The PDK used here is IHP SG13G2 with a modified .lib file: the timing, capacitance and power values were changed, while the .lef, .gds and wire RC files are unchanged. All results below are for the modified .lib, and differ from what the original PDK gives.

File: src/rtl/hazard_scoreboard_if.sv
// rtl/hazard_scoreboard_if.sv - issue/writeback/status bundle for hazard_scoreboard
interface hazard_scoreboard_if #(
    parameter int NUM_REGS = 32,
    parameter int ADDR_W   = 5
);
    logic                issue_valid;
    logic [ADDR_W-1:0]   issue_rd;
    logic [ADDR_W-1:0]   issue_rs1;
    logic [ADDR_W-1:0]   issue_rs2;
    logic                issue_use_rs1;
    logic                issue_use_rs2;
    logic                issue_long;
    logic                issue_ready;
    logic                wb_valid;
    logic [ADDR_W-1:0]   wb_rd;
    logic                flush;
    logic [NUM_REGS-1:0] pending_vec;
    logic [ADDR_W:0]     pending_count;
    logic                timeout_err;

    modport master (
        output issue_valid, issue_rd, issue_rs1, issue_rs2,
               issue_use_rs1, issue_use_rs2, issue_long,
               wb_valid, wb_rd, flush,
        input  issue_ready, pending_vec, pending_count, timeout_err
    );

    modport slave (
        input  issue_valid, issue_rd, issue_rs1, issue_rs2,
               issue_use_rs1, issue_use_rs2, issue_long,
               wb_valid, wb_rd, flush,
        output issue_ready, pending_vec, pending_count, timeout_err
    );
endinterface

File: src/rtl/hazard_scoreboard.sv
// rtl/hazard_scoreboard.sv - pending-destination tracker with issue stall and watchdog
module hazard_scoreboard #(
    parameter int NUM_REGS = 32,
    parameter int ADDR_W   = 5,
    parameter int TIMEOUT  = 256
) (
    input  logic               clk,
    input  logic               rst_n,
    hazard_scoreboard_if.slave bus
);
    localparam int WD_W = $clog2(TIMEOUT + 1);
    localparam logic [ADDR_W:0] CNT_ONE = 1;
    localparam logic [WD_W-1:0] WD_ONE  = 1;
    localparam logic [WD_W-1:0] WD_MAX  = WD_W'(TIMEOUT);

    logic [NUM_REGS-1:0] pending_q, pending_d;
    logic [ADDR_W:0]     count_q, count_d;
    logic [WD_W-1:0]     wd_q, wd_d;
    logic                timeout_q, timeout_d;
    logic                ready, fire, set_en, clr_eff;

    // A same-cycle writeback resolves the hazard through the MEM/WB forward path.
    function automatic logic hit(input logic [ADDR_W-1:0] r,
                                 input logic [NUM_REGS-1:0] pend,
                                 input logic wbv,
                                 input logic [ADDR_W-1:0] wbr);
        return (r != '0) && pend[r] && !(wbv && (wbr == r));
    endfunction

    always_comb begin
        ready = !bus.flush
             && !(bus.issue_use_rs1 && hit(bus.issue_rs1, pending_q, bus.wb_valid, bus.wb_rd))
             && !(bus.issue_use_rs2 && hit(bus.issue_rs2, pending_q, bus.wb_valid, bus.wb_rd))
             && !(bus.issue_long    && hit(bus.issue_rd,  pending_q, bus.wb_valid, bus.wb_rd));
    end

    always_comb begin
        fire      = bus.issue_valid && ready;
        set_en    = fire && bus.issue_long && (bus.issue_rd != '0);
        // A clear only counts when the bit actually drops; set wins on a shared register.
        clr_eff   = bus.wb_valid && (bus.wb_rd != '0) && pending_q[bus.wb_rd]
                 && !(set_en && (bus.issue_rd == bus.wb_rd));
        pending_d = pending_q;
        count_d   = count_q;
        if (bus.flush) begin
            pending_d = '0;
            count_d   = '0;
        end else begin
            if (clr_eff) begin
                pending_d[bus.wb_rd] = 1'b0;
                count_d              = count_d - CNT_ONE;
            end
            if (set_en) begin
                if (!pending_q[bus.issue_rd]) begin
                    count_d = count_d + CNT_ONE;
                end
                pending_d[bus.issue_rd] = 1'b1;
            end
        end

        wd_d = wd_q;
        if (bus.flush || clr_eff || (count_q == '0)) begin
            wd_d = '0;
        end else if (wd_q != WD_MAX) begin
            wd_d = wd_q + WD_ONE;
        end
        timeout_d = timeout_q || (wd_d == WD_MAX);
    end

    always_ff @(posedge clk or negedge rst_n) begin
        if (!rst_n) begin
            pending_q <= '0;
            count_q   <= '0;
            wd_q      <= '0;
            timeout_q <= 1'b0;
        end else begin
            pending_q <= pending_d;
            count_q   <= count_d;
            wd_q      <= wd_d;
            timeout_q <= timeout_d;
        end
    end

    assign bus.issue_ready   = ready;
    assign bus.pending_vec   = pending_q;
    assign bus.pending_count = count_q;
    assign bus.timeout_err   = timeout_q;
endmodule

File: src/flat_wrapper.sv
// flat-port wrapper written by rule: the top's interface ports become plain ports
module hazard_scoreboard_flat 
#(
    parameter int NUM_REGS = 32,
    parameter int ADDR_W   = 5,
    parameter int TIMEOUT  = 256
)
  (clk, rst_n, bus_issue_valid, bus_issue_rd, bus_issue_rs1, bus_issue_rs2, bus_issue_use_rs1, bus_issue_use_rs2, bus_issue_long, bus_wb_valid, bus_wb_rd, bus_flush, bus_issue_ready, bus_pending_vec, bus_pending_count, bus_timeout_err);
  hazard_scoreboard_if #(.NUM_REGS(NUM_REGS), .ADDR_W(ADDR_W)) bus_i ();
  input  logic clk;
  input  logic rst_n;
  input wire logic [$bits(bus_i.issue_valid)-1:0] bus_issue_valid;
  input wire logic [$bits(bus_i.issue_rd)-1:0] bus_issue_rd;
  input wire logic [$bits(bus_i.issue_rs1)-1:0] bus_issue_rs1;
  input wire logic [$bits(bus_i.issue_rs2)-1:0] bus_issue_rs2;
  input wire logic [$bits(bus_i.issue_use_rs1)-1:0] bus_issue_use_rs1;
  input wire logic [$bits(bus_i.issue_use_rs2)-1:0] bus_issue_use_rs2;
  input wire logic [$bits(bus_i.issue_long)-1:0] bus_issue_long;
  input wire logic [$bits(bus_i.wb_valid)-1:0] bus_wb_valid;
  input wire logic [$bits(bus_i.wb_rd)-1:0] bus_wb_rd;
  input wire logic [$bits(bus_i.flush)-1:0] bus_flush;
  output wire logic [$bits(bus_i.issue_ready)-1:0] bus_issue_ready;
  output wire logic [$bits(bus_i.pending_vec)-1:0] bus_pending_vec;
  output wire logic [$bits(bus_i.pending_count)-1:0] bus_pending_count;
  output wire logic [$bits(bus_i.timeout_err)-1:0] bus_timeout_err;
  assign bus_i.issue_valid = bus_issue_valid;
  assign bus_i.issue_rd = bus_issue_rd;
  assign bus_i.issue_rs1 = bus_issue_rs1;
  assign bus_i.issue_rs2 = bus_issue_rs2;
  assign bus_i.issue_use_rs1 = bus_issue_use_rs1;
  assign bus_i.issue_use_rs2 = bus_issue_use_rs2;
  assign bus_i.issue_long = bus_issue_long;
  assign bus_i.wb_valid = bus_wb_valid;
  assign bus_i.wb_rd = bus_wb_rd;
  assign bus_i.flush = bus_flush;
  assign bus_issue_ready = bus_i.issue_ready;
  assign bus_pending_vec = bus_i.pending_vec;
  assign bus_pending_count = bus_i.pending_count;
  assign bus_timeout_err = bus_i.timeout_err;
  hazard_scoreboard #(.NUM_REGS(NUM_REGS), .ADDR_W(ADDR_W), .TIMEOUT(TIMEOUT)) u_core (.clk(clk), .rst_n(rst_n), .bus(bus_i));
endmodule
File: config.mk
export PLATFORM = ihp-sg13g2
export DESIGN_NAME = hazard_scoreboard_flat
export DESIGN_NICKNAME = d
export VERILOG_FILES = /design/src/rtl/hazard_scoreboard_if.sv /design/src/rtl/hazard_scoreboard.sv /design/src/flat_wrapper.sv
export SDC_FILE = /design/constraint.sdc
export NUM_CORES = 1
export LEC_CHECK = 0
export CORE_UTILIZATION = 40
export CTS_CLUSTER_DIAMETER = 60
export DETAILED_ROUTE_END_ITERATION = 16
export DONT_BUFFER_PORTS = 1
export GPL_ROUTABILITY_DRIVEN = 1
export GPL_TIMING_DRIVEN = 0
export LIB_FILES = /design/modified/sg13g2_stdcell_typ_1p20V_25C.lib
export PLACE_DENSITY = 0.61
export SYNTH_ARGS = -nofsm -noshare
export SYNTH_HDL_FRONTEND = slang
export SYNTH_SLANG_ARGS = --single-unit
File: constraint.sdc
create_clock -name clk -period 5.4 [get_ports clk]
set_input_delay 1.08 -clock clk [delete_from_list [all_inputs] [get_ports clk]]
set_output_delay 1.08 -clock clk [all_outputs]
set_load 0.05 [all_outputs]
File: ihp-sg13g2_excerpts/config.mk
# Some lines of ihp-sg13g2/config.mk
# A value set with ?= is a default, which the design's own settings replace.
export DONT_USE_CELLS += \
sg13g2_lgcp_1 \
sg13g2_sighold \
sg13g2_slgcp_1 \
sg13g2_dfrbp_2
export IO_PLACER_V ?= Metal2
export IO_PLACER_H ?= Metal3
export CORE_MARGIN ?= 17.5
export PLACE_DENSITY ?= 0.65
export MIN_ROUTING_LAYER    ?= Metal2
export MAX_ROUTING_LAYER    ?= Metal5
File: ihp-sg13g2_excerpts/tech.lef
# Some lines of ihp-sg13g2/lef/sg13g2_tech.lef
LAYER Metal2
  TYPE ROUTING ;
  DIRECTION VERTICAL ;
  PITCH 0.48 ;
  WIDTH 0.20 ;
END Metal2
LAYER Metal3
  TYPE ROUTING ;
  DIRECTION HORIZONTAL ;
  PITCH 0.42 ;
  WIDTH 0.20 ;
END Metal3
LAYER Metal4
  TYPE ROUTING ;
  DIRECTION VERTICAL ;
  PITCH 0.48 ;
  WIDTH 0.20 ;
END Metal4
LAYER Metal5
  TYPE ROUTING ;
  DIRECTION HORIZONTAL ;
  PITCH 0.42 ;
  WIDTH 0.20 ;
END Metal5
# Some lines of ihp-sg13g2/lef/sg13g2_stdcell.lef
SITE CoreSite
  CLASS CORE ;
  SIZE 0.48 BY 3.78 ;
END CoreSite
File: ihp-sg13g2_excerpts/setRC.tcl
# Some lines of ihp-sg13g2/setRC.tcl
# Resistance in kohm and capacitance in pF, per um of wire. Final timing uses extracted values instead.
set_layer_rc -layer Metal2 -resistance 2.53519E-03 -capacitance 1.69121E-04
set_layer_rc -layer Metal3 -resistance 1.54329E-03 -capacitance 1.82832E-04
set_layer_rc -layer Metal4 -resistance 6.31424E-04 -capacitance 1.66454E-04
set_layer_rc -layer Metal5 -resistance 6.84051E-04 -capacitance 8.57431E-05
set_wire_rc -signal -resistance 2.07259E-03 -capacitance 1.73072E-04
set_wire_rc -clock -resistance 2.48603E-03 -capacitance 1.44812E-04
File: ihp-sg13g2_excerpts/modified/cells.lib
/* Modified .lib (not the original IHP SG13G2 values) */
/* Excerpt of the modified library that the flow read. It holds, for a selection of cell families,
   the type with the most instances after synthesis (run 1). Some cells of the worst setup path
   after layout (run 1) are included. Delay tables are given for some arcs of that path, cut to the
   rows and columns near its slews and loads. Where several tables fit an arc's edges, the slowest
   sets its delay; tables that set no delay on this path are left out. The other tables are samples,
   cut to their first index points. Other cells, attributes and tables are omitted. */
/* /design/modified/sg13g2_stdcell_typ_1p20V_25C.lib (modified) */
library (sg13g2_stdcell_typ_1p20V_25C) {
  delay_model : table_lookup;
  capacitive_load_unit (1,pf);
  leakage_power_unit : "1pW";
  time_unit : "1ns";
  voltage_unit : "1V";
  nom_voltage : 1.2;
  power_lut_template (POWER_7x7ds1) {
    variable_1 : input_transition_time;
    variable_2 : total_output_net_capacitance;
  }
  lu_table_template (TIMING_DELAY_7x7ds1) {
    variable_1 : input_net_transition;
    variable_2 : total_output_net_capacitance;
  }
  power_lut_template (passive_POWER_7x1ds1) {
    variable_1 : input_transition_time;
  }
  cell (sg13g2_a21o_1) {
    area : 12.7008;
    cell_leakage_power : 101.309;
    pin (X) {
      direction : "output";
      function : "((A1*A2)+B1)";
      max_capacitance : 0.3;
    }
    pin (A1) {
      direction : "input";
      capacitance : 0.0034785;
      rise_capacitance : 0.00346877;
      fall_capacitance : 0.00348824;
    }
    pin (A2) {
      direction : "input";
      capacitance : 0.0035934;
      rise_capacitance : 0.00364978;
      fall_capacitance : 0.003537;
    }
    pin (B1) {
      direction : "input";
      capacitance : 0.00336849;
      rise_capacitance : 0.00345083;
      fall_capacitance : 0.00328616;
    }
  }
  cell (sg13g2_a22oi_1) {
    area : 10.8486;
    pin (Y) {
      direction : "output";
      function : "!((A1*A2)+(B1*B2))";
      max_capacitance : 0.3;
      timing () {
        related_pin : "A1";
        timing_sense : negative_unate;
        timing_type : combinational;
        when : "(A2 * B1)";
        cell_rise (TIMING_DELAY_7x7ds1) {
          index_1 ("0.174, 0.3294");
          index_2 ("0.0234, 0.039");
          values ( \
            "0.382197, 0.523827", \
            "0.457647, 0.608335" \
          );
        }
      }
    }
    pin (A1) {
      direction : "input";
      capacitance : 0.00397262;
      rise_capacitance : 0.00394313;
      fall_capacitance : 0.00400211;
    }
    pin (A2) {
      direction : "input";
      capacitance : 0.00396248;
      rise_capacitance : 0.00402824;
      fall_capacitance : 0.00389674;
    }
    pin (B1) {
      direction : "input";
      capacitance : 0.00388847;
      rise_capacitance : 0.00406406;
      fall_capacitance : 0.0037129;
    }
    pin (B2) {
      direction : "input";
      capacitance : 0.0038597;
      rise_capacitance : 0.00394085;
      fall_capacitance : 0.00377856;
    }
  }
  cell (sg13g2_and2_1) {
    area : 9.072;
    cell_leakage_power : 74.3094;
    pin (X) {
      direction : "output";
      function : "(A*B)";
      max_capacitance : 0.3;
      timing () {
        related_pin : "A";
        timing_sense : positive_unate;
        timing_type : combinational;
        cell_rise (TIMING_DELAY_7x7ds1) {
          index_1 ("0.0186, 0.0966, 0.174");
          index_2 ("0.001, 0.0234");
          values ( \
            "0.100772, 0.205325", \
            "0.149701, 0.255732", \
            "0.181809, 0.289096" \
          );
        }
      }
    }
    pin (A) {
      direction : "input";
      capacitance : 0.00274596;
      rise_capacitance : 0.00274792;
      fall_capacitance : 0.002744;
    }
    pin (B) {
      direction : "input";
      capacitance : 0.00273901;
      rise_capacitance : 0.00279666;
      fall_capacitance : 0.00268136;
    }
  }
  cell (sg13g2_buf_1) {
    area : 7.2576;
    pin (X) {
      direction : "output";
      function : "A";
      max_capacitance : 0.3;
      timing () {
        related_pin : "A";
        timing_sense : positive_unate;
        timing_type : combinational;
        cell_rise (TIMING_DELAY_7x7ds1) {
          index_1 ("0.0186, 0.0966");
          index_2 ("0.0648, 0.108");
          values ( \
            "0.332379, 0.505395", \
            "0.381154, 0.554435" \
          );
        }
      }
    }
    pin (A) {
      direction : "input";
      capacitance : 0.00235393;
      rise_capacitance : 0.00238444;
      fall_capacitance : 0.00232341;
    }
  }
  cell (sg13g2_buf_4) {
    area : 14.5152;
    cell_leakage_power : 269.883;
    pin (X) {
      direction : "output";
      function : "A";
      max_capacitance : 1.2;
    }
    pin (A) {
      direction : "input";
      capacitance : 0.00385024;
      rise_capacitance : 0.00401357;
      fall_capacitance : 0.00368691;
    }
  }
  cell (sg13g2_dfrbpq_1) {
    area : 48.9888;
    cell_leakage_power : 229.732;
    pin (Q) {
      direction : "output";
      function : "IQ";
      max_capacitance : 0.3;
      timing () {
        related_pin : "CLK";
        timing_sense : non_unate;
        timing_type : rising_edge;
        cell_rise (TIMING_DELAY_7x7ds1) {
          index_1 ("0.0186, 0.0966");
          index_2 ("0.001, 0.0234");
          values ( \
            "0.171943, 0.243712", \
            "0.213271, 0.285672" \
          );
        }
      }
    }
    pin (CLK) {
      direction : "input";
      capacitance : 0.0034898;
      rise_capacitance : 0.00374138;
      fall_capacitance : 0.00319628;
      internal_power () {
        rise_power (passive_POWER_7x1ds1) {
          index_1 ("0.0186, 0.0966, 0.174");
          values ( \
            "0.00762229, 0.00735574, 0.00737396" \
          );
        }
      }
    }
    pin (D) {
      direction : "input";
      capacitance : 0.00178872;
      rise_capacitance : 0.00177601;
      fall_capacitance : 0.00180145;
    }
    pin (RESET_B) {
      direction : "input";
      capacitance : 0.00640919;
      rise_capacitance : 0.0064217;
      fall_capacitance : 0.00639876;
    }
    ff (IQ,IQN) {
      clear : "RESET_B'";
      clocked_on : "CLK";
      next_state : "D";
    }
  }
  cell (sg13g2_inv_1) {
    area : 5.4432;
    cell_leakage_power : 36.5419;
    pin (Y) {
      direction : "output";
      function : "!(A)";
      max_capacitance : 0.3;
      timing () {
        related_pin : "A";
        timing_sense : negative_unate;
        timing_type : combinational;
        cell_rise (TIMING_DELAY_7x7ds1) {
          index_1 ("0.174, 0.3294");
          index_2 ("0.039, 0.0648");
          values ( \
            "0.297844, 0.403194", \
            "0.389744, 0.512254" \
          );
        }
      }
    }
    pin (A) {
      direction : "input";
      capacitance : 0.00324022;
      rise_capacitance : 0.0032987;
      fall_capacitance : 0.00318175;
    }
  }
  cell (sg13g2_mux2_1) {
    area : 18.144;
    cell_leakage_power : 93.6088;
    pin (X) {
      direction : "output";
      function : "(!S*A0)+(S*A1)";
      max_capacitance : 0.3;
      timing () {
        related_pin : "A0";
        timing_sense : positive_unate;
        timing_type : combinational;
        cell_rise (TIMING_DELAY_7x7ds1) {
          index_1 ("0.0186, 0.0966");
          index_2 ("0.001, 0.0234");
          values ( \
            "0.0948702, 0.179673", \
            "0.137516, 0.222718" \
          );
        }
      }
      internal_power () {
        related_pin : "S";
        rise_power (POWER_7x7ds1) {
          index_1 ("0.0186, 0.0966");
          index_2 ("0.001, 0.0234, 0.039");
          values ( \
            "0.00698911, 0.00728217, 0.00730335", \
            "0.00691878, 0.00719698, 0.00724195" \
          );
        }
      }
    }
    pin (A0) {
      direction : "input";
      capacitance : 0.0035591;
      rise_capacitance : 0.00361345;
      fall_capacitance : 0.00350474;
    }
    pin (A1) {
      direction : "input";
      capacitance : 0.0036923;
      rise_capacitance : 0.00374643;
      fall_capacitance : 0.00363817;
    }
    pin (S) {
      direction : "input";
      capacitance : 0.0064644;
      rise_capacitance : 0.00652364;
      fall_capacitance : 0.00640516;
    }
  }
  cell (sg13g2_nand2_1) {
    area : 7.2576;
    cell_leakage_power : 57.6844;
    pin (Y) {
      direction : "output";
      function : "!(A*B)";
      max_capacitance : 0.3;
    }
    pin (A) {
      direction : "input";
      capacitance : 0.0040403;
      rise_capacitance : 0.0040987;
      fall_capacitance : 0.00398191;
    }
    pin (B) {
      direction : "input";
      capacitance : 0.00416937;
      rise_capacitance : 0.00433444;
      fall_capacitance : 0.00400428;
    }
  }
  cell (sg13g2_nand4_1) {
    area : 10.8864;
    pin (Y) {
      direction : "output";
      function : "!(A*B*C*D)";
      max_capacitance : 0.3;
      timing () {
        related_pin : "A";
        timing_sense : negative_unate;
        timing_type : combinational;
        cell_fall (TIMING_DELAY_7x7ds1) {
          index_1 ("0.174, 0.3294");
          index_2 ("0.001, 0.0234, 0.039");
          values ( \
            "0.158657, 0.472282, 0.665313", \
            "0.199781, 0.566005, 0.76864" \
          );
        }
      }
    }
    pin (A) {
      direction : "input";
      capacitance : 0.00401944;
      rise_capacitance : 0.00406346;
      fall_capacitance : 0.00397541;
    }
    pin (B) {
      direction : "input";
      capacitance : 0.00421448;
      rise_capacitance : 0.00434977;
      fall_capacitance : 0.00407917;
    }
    pin (C) {
      direction : "input";
      capacitance : 0.0042407;
      rise_capacitance : 0.00439379;
      fall_capacitance : 0.00408761;
    }
    pin (D) {
      direction : "input";
      capacitance : 0.00419908;
      rise_capacitance : 0.00436978;
      fall_capacitance : 0.00402839;
    }
  }
  cell (sg13g2_nor2_1) {
    area : 7.2576;
    cell_leakage_power : 48.0956;
    pin (Y) {
      direction : "output";
      function : "!(A+B)";
      max_capacitance : 0.3;
      timing () {
        related_pin : "A";
        timing_sense : negative_unate;
        timing_type : combinational;
        cell_rise (TIMING_DELAY_7x7ds1) {
          index_1 ("0.0186, 0.0966");
          index_2 ("0.001, 0.0234, 0.039");
          values ( \
            "0.0448843, 0.185021, 0.281085", \
            "0.0702033, 0.218323, 0.314709" \
          );
        }
      }
    }
    pin (A) {
      direction : "input";
      capacitance : 0.00410492;
      rise_capacitance : 0.00406644;
      fall_capacitance : 0.00414339;
    }
    pin (B) {
      direction : "input";
      capacitance : 0.00394073;
      rise_capacitance : 0.00404024;
      fall_capacitance : 0.00384121;
    }
  }
  cell (sg13g2_o21ai_1) {
    area : 9.072;
    cell_leakage_power : 64.5864;
    pin (Y) {
      direction : "output";
      function : "!((A1+A2)*B1)";
      max_capacitance : 0.3;
      timing () {
        related_pin : "B1";
        timing_sense : negative_unate;
        timing_type : combinational;
        when : "(!A1 * A2)";
        cell_fall (TIMING_DELAY_7x7ds1) {
          index_1 ("0.174, 0.3294, 0.6408");
          index_2 ("0.001, 0.0234");
          values ( \
            "0.0935347, 0.297987", \
            "0.114718, 0.376059", \
            "0.142039, 0.488664" \
          );
        }
      }
      internal_power () {
        related_pin : "B1";
        rise_power (POWER_7x7ds1) {
          index_1 ("0.0186, 0.0966, 0.174");
          index_2 ("0.001, 0.0234");
          values ( \
            "0.00144996, 0.00188966", \
            "0.00131865, 0.00168758", \
            "0.0014456, 0.00156373" \
          );
        }
      }
    }
    pin (A1) {
      direction : "input";
      capacitance : 0.00441673;
      rise_capacitance : 0.00453808;
      fall_capacitance : 0.00429539;
    }
    pin (A2) {
      direction : "input";
      capacitance : 0.00437619;
      rise_capacitance : 0.00462108;
      fall_capacitance : 0.00413129;
    }
    pin (B1) {
      direction : "input";
      capacitance : 0.00420462;
      rise_capacitance : 0.0043225;
      fall_capacitance : 0.00408673;
    }
  }
  cell (sg13g2_or2_1) {
    area : 9.072;
    cell_leakage_power : 74.6817;
    pin (X) {
      direction : "output";
      function : "(A+B)";
      max_capacitance : 0.3;
      timing () {
        related_pin : "A";
        timing_sense : positive_unate;
        timing_type : combinational;
        cell_rise (TIMING_DELAY_7x7ds1) {
          index_1 ("0.0186, 0.0966");
          index_2 ("0.001, 0.0234");
          values ( \
            "0.0834227, 0.181065", \
            "0.138425, 0.236841" \
          );
        }
      }
    }
    pin (A) {
      direction : "input";
      capacitance : 0.00316;
      rise_capacitance : 0.0031479;
      fall_capacitance : 0.00317208;
    }
    pin (B) {
      direction : "input";
      capacitance : 0.00294031;
      rise_capacitance : 0.00300667;
      fall_capacitance : 0.00287395;
    }
  }
  cell (sg13g2_xnor2_1) {
    area : 14.5152;
    cell_leakage_power : 118.808;
    pin (Y) {
      direction : "output";
      function : "!(A^B)";
      max_capacitance : 0.3;
      timing () {
        related_pin : "A";
        timing_sense : positive_unate;
        timing_type : combinational;
        when : "B";
        cell_rise (TIMING_DELAY_7x7ds1) {
          index_1 ("0.174, 0.3294, 0.6408");
          index_2 ("0.001, 0.0234, 0.039");
          values ( \
            "0.21393, 0.333756, 0.40838", \
            "0.266314, 0.389926, 0.464588", \
            "0.338696, 0.474386, 0.548708" \
          );
        }
      }
    }
    pin (A) {
      direction : "input";
      capacitance : 0.0069148;
      rise_capacitance : 0.00695563;
      fall_capacitance : 0.00687398;
    }
    pin (B) {
      direction : "input";
      capacitance : 0.00625862;
      rise_capacitance : 0.00628482;
      fall_capacitance : 0.00623242;
    }
  }
}
Results with the modified .lib:
* Word-level counts from Yosys, hierarchy flattened
Index checks and enable logic that the tools add are counted.
** Word-level totals
- Output and inout port bits :: 40
- Input bits :: 28
- Logic and storage cells :: 85
- Flip-flop bits (word level) :: 48
** Operators by class
- Bitwise operators :: 3
- Add/subtract/negate cells :: 3
- Muxes and demuxes :: 23
- Reduce and logical (&&, ||, !) cells :: 40
- Equal/unequal tests :: 6
- Magnitude comparators :: 6
** Operators with widths (number)
- 32-bit two-way mux :: 4
- 32-bit bitwise AND :: 1
- 32-bit NOT :: 1
- 32-bit bitwise OR :: 1
- 6-bit two-way mux :: 5
- 1-bit logical AND :: 24
- 5-bit by 6-bit less-than comparator with 1-bit output (second input constant) :: 4
- 1-bit binary-select mux with 5-bit select :: 4
- 5-bit equality test :: 4
- 5-bit nonzero test :: 4
- 9-bit two-way mux :: 2
- 1-bit demux with 5-bit select :: 2
- 5-bit by 1-bit >= comparator with 1-bit output (second input constant) :: 2
- 9-bit by 1-bit adder with 9-bit output (second input constant) :: 1
- 9-bit equality test (second input constant) :: 1
- 9-bit inequality test (second input constant) :: 1
- 1-bit logical NOT :: 8
- 6-bit by 1-bit adder with 6-bit output (second input constant) :: 1
- 6-bit logical NOT :: 1
- 1-bit two-way mux :: 6
- 6-bit by 1-bit subtractor with 6-bit output (second input constant) :: 1
- 1-bit logical OR :: 3

* Longest topological paths before layout
Gate-level depths: netlist (run 1).
- Depth in word-level cells :: 21
- Depth in mapped cells :: 13
- Mapped depth without buffers :: 9

* Least setup slack after synthesis (run 1)
OpenSTA, ideal clock, no wires.
- Kind :: input -> output
- Start :: in bus_issue_rs2[0]
- End :: out bus_issue_ready
- Setup slack :: 1.537 ns
- Cell stages on the path :: 9
- Data required time :: 4.320 ns
- Data arrival time :: 2.783 ns
- Cells stage by stage :: buf_16 > buf_16 > nand2b_1 > nand4_1 > nand4_1 > a221oi_1 > a22oi_1 > o21ai_1 > inv_1
** Between the ends
- Word-level cells in the longest chain between the ends :: 8
- Elaborated cells between the ends (all ways) :: 12
- Those cells by class :: eq/ne: 1; mux: 2; reduce/logical: 9
** Ends and longest elaborated chain
- start, declared :: RTL line flat_wrapper.sv:15 : input wire logic [$bits(bus_i.issue_rs2)-1:0] bus_issue_rs2;
- 1-bit binary-select mux with 5-bit select or 5-bit equality test (tied branches) :: RTL line hazard_scoreboard.sv:27 : return (r != '0) && pend[r] && !(wbv && (wbr == r));
- 1-bit two-way mux (implied by the code) or 1-bit logical AND (tied branches) :: RTL line hazard_scoreboard.sv:27
- 1-bit logical AND or 1-bit logical NOT (tied branches) :: RTL line hazard_scoreboard.sv:27
- 1-bit logical AND (*) :: RTL line hazard_scoreboard.sv:27
- 1-bit logical AND (*) :: RTL line hazard_scoreboard.sv:33 : && !(bus.issue_use_rs2 && hit(bus.issue_rs2, pending_q, bus.wb_valid, bus.wb_rd))
- 1-bit logical NOT (*) :: RTL line hazard_scoreboard.sv:33
- 1-bit logical AND (*) :: RTL line hazard_scoreboard.sv:33
- 1-bit logical AND (*) :: RTL line hazard_scoreboard.sv:34 : && !(bus.issue_long && hit(bus.issue_rd, pending_q, bus.wb_valid, bus.wb_rd));
- end, declared :: RTL line flat_wrapper.sv:22 : output wire logic [$bits(bus_i.issue_ready)-1:0] bus_issue_ready;
Every way passes the cells marked *; elsewhere a longest branch is shown, timed or not. The select of a mux whose other input is x is not followed.

* Worst setup path in the final report (run 1)
- Start :: in bus_wb_rd[0]
- End :: out bus_issue_ready
** Between the ends
- Word-level cells in the longest chain between the ends :: 9
- Elaborated cells between the ends (all ways) :: 21
- Those cells by class :: eq/ne: 3; reduce/logical: 18
** Ends and longest elaborated chain
- start, declared :: RTL line flat_wrapper.sv:20 : input wire logic [$bits(bus_i.wb_rd)-1:0] bus_wb_rd;
- 5-bit equality test :: RTL line hazard_scoreboard.sv:27
- 1-bit logical AND :: RTL line hazard_scoreboard.sv:27
- 1-bit logical NOT :: RTL line hazard_scoreboard.sv:27
- 1-bit logical AND :: RTL line hazard_scoreboard.sv:27
- 1-bit logical AND :: RTL line hazard_scoreboard.sv:32 : && !(bus.issue_use_rs1 && hit(bus.issue_rs1, pending_q, bus.wb_valid, bus.wb_rd))
- 1-bit logical NOT :: RTL line hazard_scoreboard.sv:32
- 1-bit logical AND :: RTL line hazard_scoreboard.sv:32
- 1-bit logical AND :: RTL line hazard_scoreboard.sv:33
- 1-bit logical AND (*) :: RTL line hazard_scoreboard.sv:34
Every way passes the cells marked *; elsewhere a longest branch is shown, timed or not.

* The excerpt's cells in the synthesized netlist (run 1)
** Instances and area
- o21ai_1 :: number 52, area of all instances 471.7 um^2
- dfrbpq_1 :: number 48, area of all instances 2351.5 um^2
- mux2_1 :: number 40, area of all instances 725.8 um^2
- nor2_1 :: number 34, area of all instances 246.8 um^2
- nand2_1 :: number 31, area of all instances 225.0 um^2
- a21o_1 :: number 22, area of all instances 279.4 um^2
- inv_1 :: number 17, area of all instances 92.5 um^2
- xnor2_1 :: number 16, area of all instances 232.2 um^2
- and2_1 :: number 16, area of all instances 145.2 um^2
- buf_4 :: number 15, area of all instances 217.7 um^2
- nand4_1 :: number 11, area of all instances 119.8 um^2
- a22oi_1 :: number 7, area of all instances 75.9 um^2
- buf_1 :: number 4, area of all instances 29.0 um^2
- or2_1 :: number 3, area of all instances 27.2 um^2
- types not in the excerpt (24) :: number 163, area of all instances 2542.0 um^2
- all cells :: number 479, area of all instances 7781.7 um^2

* Worst setup path after layout (run 1), arc by arc
With extracted wires. A load is pins plus wire; the timer also models wire resistance, so a delay can differ from the table's value at that load.
** Start of the path
- Kind :: input -> output
- Input arrival :: 1.0800 ns
** Arc by arc
- buf_16 :: timing arc A -> X, edge in and out rise -> rise, wire delay to the input 0.0003 ns, input slew 0.0007 ns, output load 0.0208 pF, cell delay 0.0737 ns
- buf_1 :: timing arc A -> X, edge in and out rise -> rise, wire delay to the input 0.0002 ns, input slew 0.0263 ns, output load 0.0882 pF, cell delay 0.4287 ns
- xnor2_1 :: timing arc A -> Y, edge in and out rise -> rise, wire delay to the input 0.0026 ns, input slew 0.5208 ns, output load 0.0055 pF, cell delay 0.3372 ns
- nand4_1 :: timing arc A -> Y, edge in and out rise -> fall, wire delay to the input 0.0000 ns, input slew 0.2225 ns, output load 0.0064 pF, cell delay 0.2518 ns
- o21ai_1 :: timing arc A1 -> Y, edge in and out fall -> rise, wire delay to the input 0.0000 ns, input slew 0.2130 ns, output load 0.0058 pF, cell delay 0.2367 ns
- a221oi_1 :: timing arc C1 -> Y, edge in and out rise -> fall, wire delay to the input 0.0001 ns, input slew 0.1626 ns, output load 0.0180 pF, cell delay 0.2030 ns
- a22oi_1 :: timing arc A1 -> Y, edge in and out fall -> rise, wire delay to the input 0.0006 ns, input slew 0.2391 ns, output load 0.0306 pF, cell delay 0.4802 ns
- o21ai_1 :: timing arc B1 -> Y, edge in and out rise -> fall, wire delay to the input 0.0005 ns, input slew 0.4486 ns, output load 0.0088 pF, cell delay 0.2277 ns
- inv_1 :: timing arc A -> Y, edge in and out fall -> rise, wire delay to the input 0.0002 ns, input slew 0.1878 ns, output load 0.0524 pF, cell delay 0.3611 ns
** At the end point
- Data arrival time :: 3.6853 ns
- Data required time :: 4.3200 ns
- Setup slack :: 0.6347 ns

Results with the modified .lib:
==> impl_metrics.py, run 1 <==
metrics = {
    "grt": {
        "grt-ovfl-total": 0,
        "grt_max_degree": 49,
        "antenna_found_initial": 0,
        "grt_pass1_wl_um": 28200,
        "track_usage": 0.0849,
        "grt_pass1_vias": 3761,
    },
    "clock_tree": {
        "path_clk_slew_ns": 0.05,
        "cts_root_buffer": "buf_8",
        "cts_resized": 0,
        "clock-sinks": 48,
        "htreeDepth": 3,
        "hold_buffers": 0,
        "post-cts-setup-buffer-count": 0,
        "clk_path_buf_depth": 2,
        "clk_latency_ns": 0.28,
        "cts_buffers": 9,
        "cts_tree": "done",
    },
    "route": {
        "drt_iter0_markers": 332,
        "post-route-drc-count": 0,
        "vias": 3785,
        "ant_nets": 0,
        "wl_per_cell_um": 37.1,
        "first_pass_iters": 4,
        "vias_per_cell": 7.44,
        "drt_wl_total_um": 18900,
    },
    "synth": {
        "synth_seq_area_share": 0.302,
        "synthCells": 479,
        "synthXorXnorAreaFrac": 0.0466,
        "yosysWarningCount": 1,
        "ys_ff_latch": 48,
        "synth_compound_area_frac": 0.128,
        "syn_avg_cell_area_um2": 16.2,
        "synth_area_leader_cell": "dfrbpq_1",
        "synthSimpleGateAreaFrac": 0.224,
        "synth_comb_area_leader": "simple AND/OR/NAND/NOR gates",
        "netlist_area_um2": 7780,
        "muxShareOfSynthArea": 0.174,
        "synth_cell_type_count": 38,
        "synth_top_area_share": 0.302,
        "synth_area_leaders": "dfrbpq_1 30%, mux2_1 9.3%, mux4_1 7.8%",
        "synth_fp_nets": 507,
    },
    "die": {
        "io_pins": 68,
        "rows": 36,
        "core_um2": 18900,
        "dieArea_um2": 30400,
        "initial_core_util": 0.411,
        "die_w_um": 174,
        "die_h_um": 174,
        "taps": 0,
    },
    "placed_design": {
        "gp_congestion": 0.506,
        "io_buffers": 0,
        "dp_slack_ns": 0.378,
        "dp_hpwl_um": 14700,
    },
    "cells_and_area": {
        "nFillCells": 1140,
        "diodes": 0,
        "layout-drive-gt1-share": 0.120,
        "nets": 539,
        "syn_to_final_growth_pct": 4.69,
    },
    "power_and_ir_drop": {
        "p_switching_w": 0.000190,
        "netSwitchingFraction": 0.270,
        "p_comb_frac": 0.180,
        "power_density_nw_per_um2": 86.2,
        "ir_drop_mv": 1.51,
        "p_leak_nw": 447,
        "clkPwrFrac": 0.321,
        "finalPower_w": 0.000702,
        "intPower_w": 0.000512,
        "pwr-share-seq": 0.499,
    },
    "sta": {
        "drv_fanout": 0,
        "layout_worst_path_cycle_share": 0.882,
        "final_max_slew_viol_count": 0,
        "fmax_ghz": 0.210,
        "worstMarginPinSlew_ns": 0.521,
        "finalSetupViolations": 0,
        "clock_skew_ns": 0.00781,
        "setup_slack_ns": 0.635,
        "final_hold_viol_count": 0,
        "fin_hold_ws_ns": 0.521,
        "final.min_clock_period_ns": 4.77,
        "rsz0062_at_grt": "no",
        "slew_headroom": 0.792,
        "setup_tns_ns": 0,
    },
    "worst_setup_path": {
        "rrSetupSlack_ns": 1.88,
        "critPathMostFrequentCell": "o21ai_1",
        "crit_path_start_kind": "input port",
        "path_cells": "buf_16, buf_1, xnor2_1, nand4_1, o21ai_1, a221oi_1, a22oi_1, o21ai_1, inv_1",
        "required_ns": 4.32,
        "crit_fanout": 8,
        "worstPathArrival_ns": 3.69,
        "slowest_stage": "a22oi_1",
        "crit_path_end_kind": "output port",
        "cpPeakStageDelay_ns": 0.48,
        "worstSetupPathType": "input port to output port",
    },
    "flow_run": {
        "cap_violations": 0,
    },
    "outcome": {
        "status": "finished, final reports clean",
    },
    "worst_hold_path": {
        "hp-class": "flip-flop to flip-flop",
    },
}
## cells by family after synthesis
group	count (synthesis)
and+or+nand+nor	189
AOI/OAI and AO/OA	97
buffers and inverters	63
muxes	57
DFF	48
xor gates and xnor gates	25
## power by group through the flow
stage	clock network, W	registers [W]	logic (W)
floorplan	0	0.000353	0.000100
global placement	0	0.000356	0.000118
detailed placement	0	0.000356	0.000125
CTS	0.000229	0.000350	0.000125
global route	0.000242	0.000351	0.000135
finish	0.000225	0.000350	0.000126
## path summary, 6_finish.rpt
check,start,to,cells past startpoint
max,bus_wb_rd[0],bus_issue_ready,9
min,u_core.wd_q[3]$_DFF_PN0_,u_core.wd_q[3]$_DFF_PN0_,2
max reg2reg,u_core.bus.pending_vec[9]$_DFF_PN0_,u_core.bus.timeout_err$_DFF_PN0_,12
min reg2reg,u_core.wd_q[3]$_DFF_PN0_,u_core.wd_q[3]$_DFF_PN0_,2
max in group asynchronous,rst_n,u_core.bus.pending_vec[17]$_DFF_PN0_,0
min in group asynchronous,rst_n,u_core.wd_q[8]$_DFF_PN0_,0
## per-layer routing
metal | up-vias | wire, um | global-route usage
Metal5 | - | 4 | 0
Metal4 | 2 | 1240 | 0.00504
Metal3 | 173 | 8550 | 0.132
Metal2 | 1805 | 9100 | 0.212
Metal1 | 1805 | - | -
## cell type report
cell class / count / area (um2) / area share
sequential: 48 / 2350 / 0.289
clock buffer: 9 / 212 / 0.0261
timing repair buffer: 21 / 152 / 0.0187
inverter: 19 / 111 / 0.0136
buffer: 44 / 865 / 0.106
multi-input combinational: 368 / 4450 / 0.547
## placed cells by master (no fill, tap or decap), drive strengths merged, types with 5 or more instances in the layout
cell type / synthesis / routed
nand2b: 14 / 14
inv: 19 / 19
xnor2: 16 / 16
a22oi: 7 / 7
nor4: 5 / 5
nand3b: 7 / 7
nand2: 33 / 33
nand4: 11 / 11
mux2: 41 / 41
a21oi: 13 / 13
nand3: 20 / 20
nor2b: 24 / 24
and2: 16 / 16
and4: 6 / 6
dfrbpq: 48 / 48
nor2: 34 / 34
nor3: 11 / 11
o21ai: 52 / 52
buf: 44 / 74
mux4: 16 / 16
xor2: 9 / 9
a21o: 22 / 22
## worst max-delay path: cells and delay by family
kind,cells,cell delay [ns]
AO/OA/AOI/OAI,4,1.15
XOR/XNOR,1,0.34
buffers and inverters,3,0.86
AND/OR/NAND/NOR,1,0.25
## metrics by stage
step | area [um2] | utilization | cells
final | 8150 | 0.430 | 509
after global routing | 8150 | 0.430 | 509
after CTS | 8150 | 0.430 | 509
after detailed placement | 7930 | 0.419 | 500
after global placement | 7780 | 0.411 | 479
after floorplan | 7780 | - | 479
## synthesized netlist by cell type (all sizes together)
| cell type | instances |
|---|---|
| a221oi | 3 |
| and3 | 2 |
| nand3 | 20 |
| inv | 19 |
| or3 | 1 |
| buf | 44 |
| nor3 | 11 |
| xnor2 | 16 |
| nor2 | 34 |
| mux2 | 41 |
| nand2 | 33 |
| nor2b | 24 |
| nand3b | 7 |
| dfrbpq | 48 |
| or4 | 2 |
| and2 | 16 |
| a22oi | 7 |
| mux4 | 16 |
| a21oi | 13 |
| and4 | 6 |
| a21o | 22 |
| xor2 | 9 |
| o21ai | 52 |
| nand2b | 14 |
| nand4 | 11 |
| nor4 | 5 |
| or2 | 3 |
## sequential cells by signal, indices dropped and copies added (netlist names)
name / count
u_core.bus.pending_count: 6
u_core.bus.pending_vec: 32
u_core.bus.timeout_err: 1
u_core.wd_q: 9
Power figures use the tool's default switching activity.
==> inputs of run 2 (changes only) <==
- CORE_UTILIZATION: 40 -> 55
- PLACE_DENSITY: 0.61 -> 0.77
Results with the modified .lib:
==> run 2 against run 1 <==
Net effect:
- sequential cell count did not move
- setup slack improved by 0.091 ns
- non-clock buffer count did not move
- count of clock-buffer cells in the layout did not move
- final cell count did not move
- critical path type unchanged
- largest cell class unchanged
- largest power group unchanged
==> impl_metrics.py, run 2 (synthesis gave the netlist of run 1 again) <==
metrics = {
    "power_and_ir_drop": {
        "power_density_nw_per_um2": 77.3,
        "p_leak_nw": 253,
        "ir_drop_mv": 1.65,
    },
    "route": {
        "wl_metal2_um": 8700,
        "post-route-drc-count": 0,
        "dr_wl_metal4_um": 1410,
        "wl_metal3_um": 7460,
        "ant_nets": 0,
        "drt_wl_total_um": 17700,
        "vias": 3825,
        "first_pass_iters": 5,
        "wl_per_cell_um": 34.8,
        "drt_iter0_markers": 320,
        "vias_per_cell": 7.51,
    },
    "placed_design": {
        "gp_congestion": 0.481,
        "dp_cells": 500,
        "dp_hpwl_um": 13900,
        "placed_cell_area_um2": 7930,
        "io_buffers": 0,
        "dp_slack_ns": 0.460,
    },
    "worst_setup_path": {
        "required_ns": 4.32,
        "cpPeakStageDelay_ns": 0.36,
        "worstSetupPathType": "input port to output port",
        "crit_path_end_kind": "output port",
        "slowest_stage": "buf_1",
        "worstPathArrival_ns": 3.59,
        "path_cells": "buf_8, buf_1, buf_8, buf_1, mux2_1, mux4_1, mux4_1, nand2_1, o21ai_1, inv_1",
        "crit_path_start_kind": "input port",
        "crit_fanout": 8,
    },
    "grt": {
        "grt_pass1_vias": 3619,
        "grt-ovfl-total": 0,
        "grt_max_degree": 49,
        "antenna_found_initial": 0,
        "track_usage": 0.101,
        "grt_pass1_wl_um": 26800,
    },
    "die": {
        "core_um2": 13900,
        "taps": 0,
        "die_w_um": 154,
        "dieArea_um2": 23700,
        "rows": 31,
        "io_pins": 68,
        "initial_core_util": 0.560,
        "die_h_um": 154,
    },
    "sta": {
        "worstMarginPinSlew_ns": 0.475,
        "setup_tns_ns": 0,
        "clock_skew_ns": 0.0116,
        "final.min_clock_period_ns": 4.67,
        "layout_worst_path_cycle_share": 0.866,
        "finalSetupViolations": 0,
        "rsz0062_at_grt": "no",
        "setup_slack_ns": 0.726,
        "final_max_slew_viol_count": 0,
        "fmax_ghz": 0.214,
        "final_hold_viol_count": 0,
        "drv_fanout": 0,
        "slew_headroom": 0.811,
    },
    "clock_tree": {
        "clock-sinks": 48,
        "cts_buffers": 9,
        "post-cts-setup-buffer-count": 0,
        "clk_path_buf_depth": 2,
        "htreeDepth": 3,
        "cts_tree": "done",
        "hold_buffers": 0,
        "cts_root_buffer": "buf_4",
        "path_clk_slew_ns": 0.07,
        "clk_latency_ns": 0.36,
        "cts_resized": 0,
    },
    "cells_and_area": {
        "syn_to_final_growth_pct": 3.64,
        "final_common_cell": "o21ai_1",
        "seq_area_um2": 2350,
        "multi_input_area_um2": 4450,
        "finish.instance_area_um2": 8070,
        "layout-drive-gt1-share": 0.120,
        "fin_util": 0.581,
        "nFillCells": 752,
        "diodes": 0,
        "largest_register_ffs": 32,
        "fin_cells": 509,
        "layout_common_cells": "52 x o21ai_1, 48 x dfrbpq_1, 40 x mux2_1, 34 x nor2_1, 31 x nand2_1",
        "nets": 539,
    },
    "worst_hold_path": {
        "hp-class": "flip-flop to flip-flop",
    },
    "outcome": {
        "status": "finished, final reports clean",
    },
    "flow_run": {
        "cap_violations": 0,
    },
}
[run 2: layout make-up]
cell class / count / area share
Buffer: 44 / 0.107
Clock buffer: 9 / 0.0162
Inverter: 19 / 0.0137
Multi-Input combinational cell: 368 / 0.552
Sequential cell: 48 / 0.292
Timing Repair Buffer: 21 / 0.0189
[run 2: path summary, 6_finish.rpt]
path	startpoint	end	slack [ns]	cells after the start
hold / removal	u_core.wd_q[3]$_DFF_PN0_	u_core.wd_q[3]$_DFF_PN0_	0.54	2
setup / recovery	bus_issue_rd[0]	bus_issue_ready	0.73	10
setup reg to reg	u_core.bus.pending_vec[8]$_DFF_PN0_	u_core.bus.pending_vec[17]$_DFF_PN0_	1.81	12
min in group asynchronous	rst_n	u_core.wd_q[7]$_DFF_PN0_	0.82	0
hold reg to reg	u_core.wd_q[3]$_DFF_PN0_	u_core.wd_q[3]$_DFF_PN0_	0.54	2
max in group asynchronous	rst_n	u_core.bus.pending_vec[26]$_DFF_PN0_	4.54	0
[run 2: through the flow]
step	hold WS (ns)	total power, W
5_1_grt	0.572	0.000648
6_report	0.538	0.000623
4_1_cts	0.542	0.000626
3_3_place_gp	0.503	0.000472
2_1_floorplan	0.482	0.000454
3_5_place_dp	0.518	0.000479
[run 2: layer usage]
layer | vias up | global-route usage | part of all wire
Metal4 | 13 | 0.00386 | 0.080
Metal5 | - | 0 | 0.0082
Metal1 | 1804 | - | -
Metal3 | 193 | 0.145 | 0.42
Metal2 | 1815 | 0.269 | 0.49
[run 2: where the power goes]
| group | total, W | switching (W) | internal [W] |
|---|---|---|---|
| Clock | 0.000150 | 0.0000892 | 0.0000606 |
| Sequential | 0.000348 | 0.0000142 | 0.000334 |
| Combinational | 0.000125 | 0.0000704 | 0.0000547 |
[run 2: critical path: cells and delay by family]
kind            cells  cell delay (ns)
simple gates        1             0.16
compound gates      1             0.14
buf+inv             5             1.34
mux                 3             0.87
==> inputs of run 3 (changes only) <==
- REMOVE_ABC_BUFFERS: unset -> 1
Results with the modified .lib:
==> run 3 against run 2 <==
Net effect:
- global-route usage fell by 0.56 points
- clock power barely moved
- highest routed layer unchanged
- fmax rose by 15%
- critical endpoint is now u_core.bus.pending_vec[22]$_DFF_PN0_
- via count fell by 5.9%
- first-iteration DRC count rose by 28%
- clock skew fell by 0.0030 ns
- non-clock buffer count fell by 61
==> impl_metrics.py, run 3 (synthesis gave the netlist of run 1 again) <==
metrics = {
    "power_and_ir_drop": {
        "finalPower_w": 0.000569,
        "p_switching_w": 0.000144,
        "netSwitchingFraction": 0.253,
        "ir_drop_mv": 1.02,
        "p_comb_frac": 0.122,
        "p_leak_nw": 275,
        "power_density_nw_per_um2": 80.4,
        "pwr-share-seq": 0.615,
        "intPower_w": 0.000425,
        "clkPwrFrac": 0.263,
    },
    "worst_setup_path": {
        "crit_path_end": "u_core.bus.pending_vec[22]$_DFF_PN0_",
        "rrSetupSlack_ns": 1.48,
        "required_ns": 5.64,
        "r2r_start": "u_core.bus.pending_vec[4]$_DFF_PN0_",
        "worstPathArrival_ns": 4.31,
        "worstSetupPathType": "input port to flip-flop",
        "startpoint": "bus_issue_rs2[0]",
        "reg2reg_to": "u_core.bus.pending_vec[22]$_DFF_PN0_",
        "crit_path_start_kind": "input port",
        "crit_path_end_kind": "flip-flop",
        "reg2reg_depth": 9,
        "crit_fanout": 14,
    },
    "placed_design": {
        "placed_cell_area_um2": 6950,
        "dp_hpwl_um": 12400,
        "gp_congestion": 0.478,
        "io_buffers": 0,
    },
    "die": {
        "die_w_um": 154,
        "dieArea_um2": 23700,
        "core_um2": 13900,
        "io_pins": 68,
        "die_h_um": 154,
        "taps": 0,
        "initial_core_util": 0.560,
        "rows": 31,
    },
    "cells_and_area": {
        "nets": 478,
        "largest_register_ffs": 32,
        "finish.instance_area_um2": 7080,
        "layout_common_cells": "52 x o21ai_1, 48 x dfrbpq_1, 40 x mux2_1, 34 x nor2_1, 31 x nand2_1",
        "diodes": 0,
        "layout-drive-gt1-share": 0.0469,
        "syn_to_final_growth_pct": -9.07,
        "final_common_cell": "o21ai_1",
    },
    "grt": {
        "grt-ovfl-total": 0,
        "grt_pass1_wl_um": 25500,
        "grt_pass1_vias": 3465,
        "grt_max_degree": 49,
        "track_usage": 0.0950,
        "antenna_found_initial": 0,
    },
    "route": {
        "vias_per_cell": 8.03,
        "topRoutingLayerUsed": "Metal5",
        "wl_metal3_um": 7350,
        "vias": 3599,
        "drt_iter0_markers": 411,
        "first_pass_iters": 5,
        "wl_per_cell_um": 36.9,
        "drt_wl_total_um": 16600,
        "ant_nets": 0,
        "wl_metal2_um": 8190,
        "post-route-drc-count": 0,
        "dr_wl_metal4_um": 978,
    },
    "flow_run": {
        "cap_violations": 0,
    },
    "sta": {
        "final.min_clock_period_ns": 4.07,
        "fin_hold_ws_ns": 0.540,
        "finalSetupViolations": 0,
        "final_hold_viol_count": 0,
        "drv_fanout": 0,
        "final_max_slew_viol_count": 0,
        "slew_headroom": 0.638,
        "rsz0062_at_grt": "no",
        "setup_tns_ns": 0,
        "worstMarginPinSlew_ns": 0.909,
        "layout_worst_path_cycle_share": 0.754,
        "clock_skew_ns": 0.00868,
        "fmax_ghz": 0.246,
    },
    "clock_tree": {
        "hold_buffers": 0,
        "clk_latency_ns": 0.36,
        "clk_path_buf_depth": 2,
        "cts_buffers": 9,
        "cts_tree": "done",
        "htreeDepth": 3,
        "cts_root_buffer": "buf_4",
        "cts_resized": 0,
        "post-cts-setup-buffer-count": 0,
        "clock-sinks": 48,
        "path_clk_slew_ns": 0.08,
    },
    "worst_hold_path": {
        "hp-class": "flip-flop to flip-flop",
        "hold_path_depth": 2,
    },
    "outcome": {
        "status": "finished, final reports clean",
    },
}
[run 3: changes by cell type in the layout (fill, tap and decap cells not counted)]
cell	change
buf_1	-21
buf_16	-6
buf_8	-12
buf_4	-15
buf_2	-7
[run 3: worst min path at each step]
stage                                                   start                             endpoint  slack, ns
final                                u_core.wd_q[2]$_DFF_PN0_             u_core.wd_q[2]$_DFF_PN0_       0.54
after global routing                 u_core.wd_q[5]$_DFF_PN0_             u_core.wd_q[5]$_DFF_PN0_       0.57
after CTS                            u_core.wd_q[1]$_DFF_PN0_             u_core.wd_q[1]$_DFF_PN0_       0.55
after detailed placement             u_core.wd_q[1]$_DFF_PN0_             u_core.wd_q[1]$_DFF_PN0_       0.51
after global placement               u_core.wd_q[6]$_DFF_PN0_             u_core.wd_q[6]$_DFF_PN0_       0.51
after floorplan           u_core.bus.pending_vec[0]$_DFF_PN0_  u_core.bus.pending_vec[0]$_DFF_PN0_       0.48
[run 3: through the flow]
step | setup WS [ns] | std cells | utilization
after floorplan | 1.71 | 435 | -
after global placement | 1.14 | 435 | 0.498
after detailed placement | 1.07 | 439 | 0.500
after CTS | 1.39 | 448 | 0.509
after global routing | 1.07 | 448 | 0.509
final | 1.33 | 448 | 0.509
[run 3: area by class of cell]
cell class,instances,area (um2)
Sequential cell,48,2350
Fill cell,780,6820
Timing Repair Buffer,4,29.0
Clock buffer,9,131
Multi-Input combinational cell,368,4450
Inverter,19,111
[run 3: power by group through the flow]
| stage | clock [W] | sequential [W] | combinational, W |
|---|---|---|---|
| after floorplan | 0 | 0.000355 | 0.0000575 |
| after global placement | 0 | 0.000357 | 0.0000658 |
| after detailed placement | 0 | 0.000358 | 0.0000678 |
| after CTS | 0.000151 | 0.000350 | 0.0000682 |
| after global routing | 0.000165 | 0.000350 | 0.0000756 |
| final | 0.000149 | 0.000350 | 0.0000695 |
[run 3: layer usage]
| layer | GRT usage | up-vias |
|---|---|---|
| Metal1 | - | 1672 |
| Metal5 | 0 | - |
| Metal4 | 0.00328 | 4 |
| Metal3 | 0.145 | 191 |
| Metal2 | 0.244 | 1732 |
[run 3: worst max-delay path: stages]
cell	delay, ns
nand2b_1	0.12
nand4_1	0.16
nand4_1	0.24
a221oi_1	0.41
a221oi_1	0.55
nand3b_1	0.39
o21ai_1	0.85
o21ai_1	0.24
a21o_1	0.27
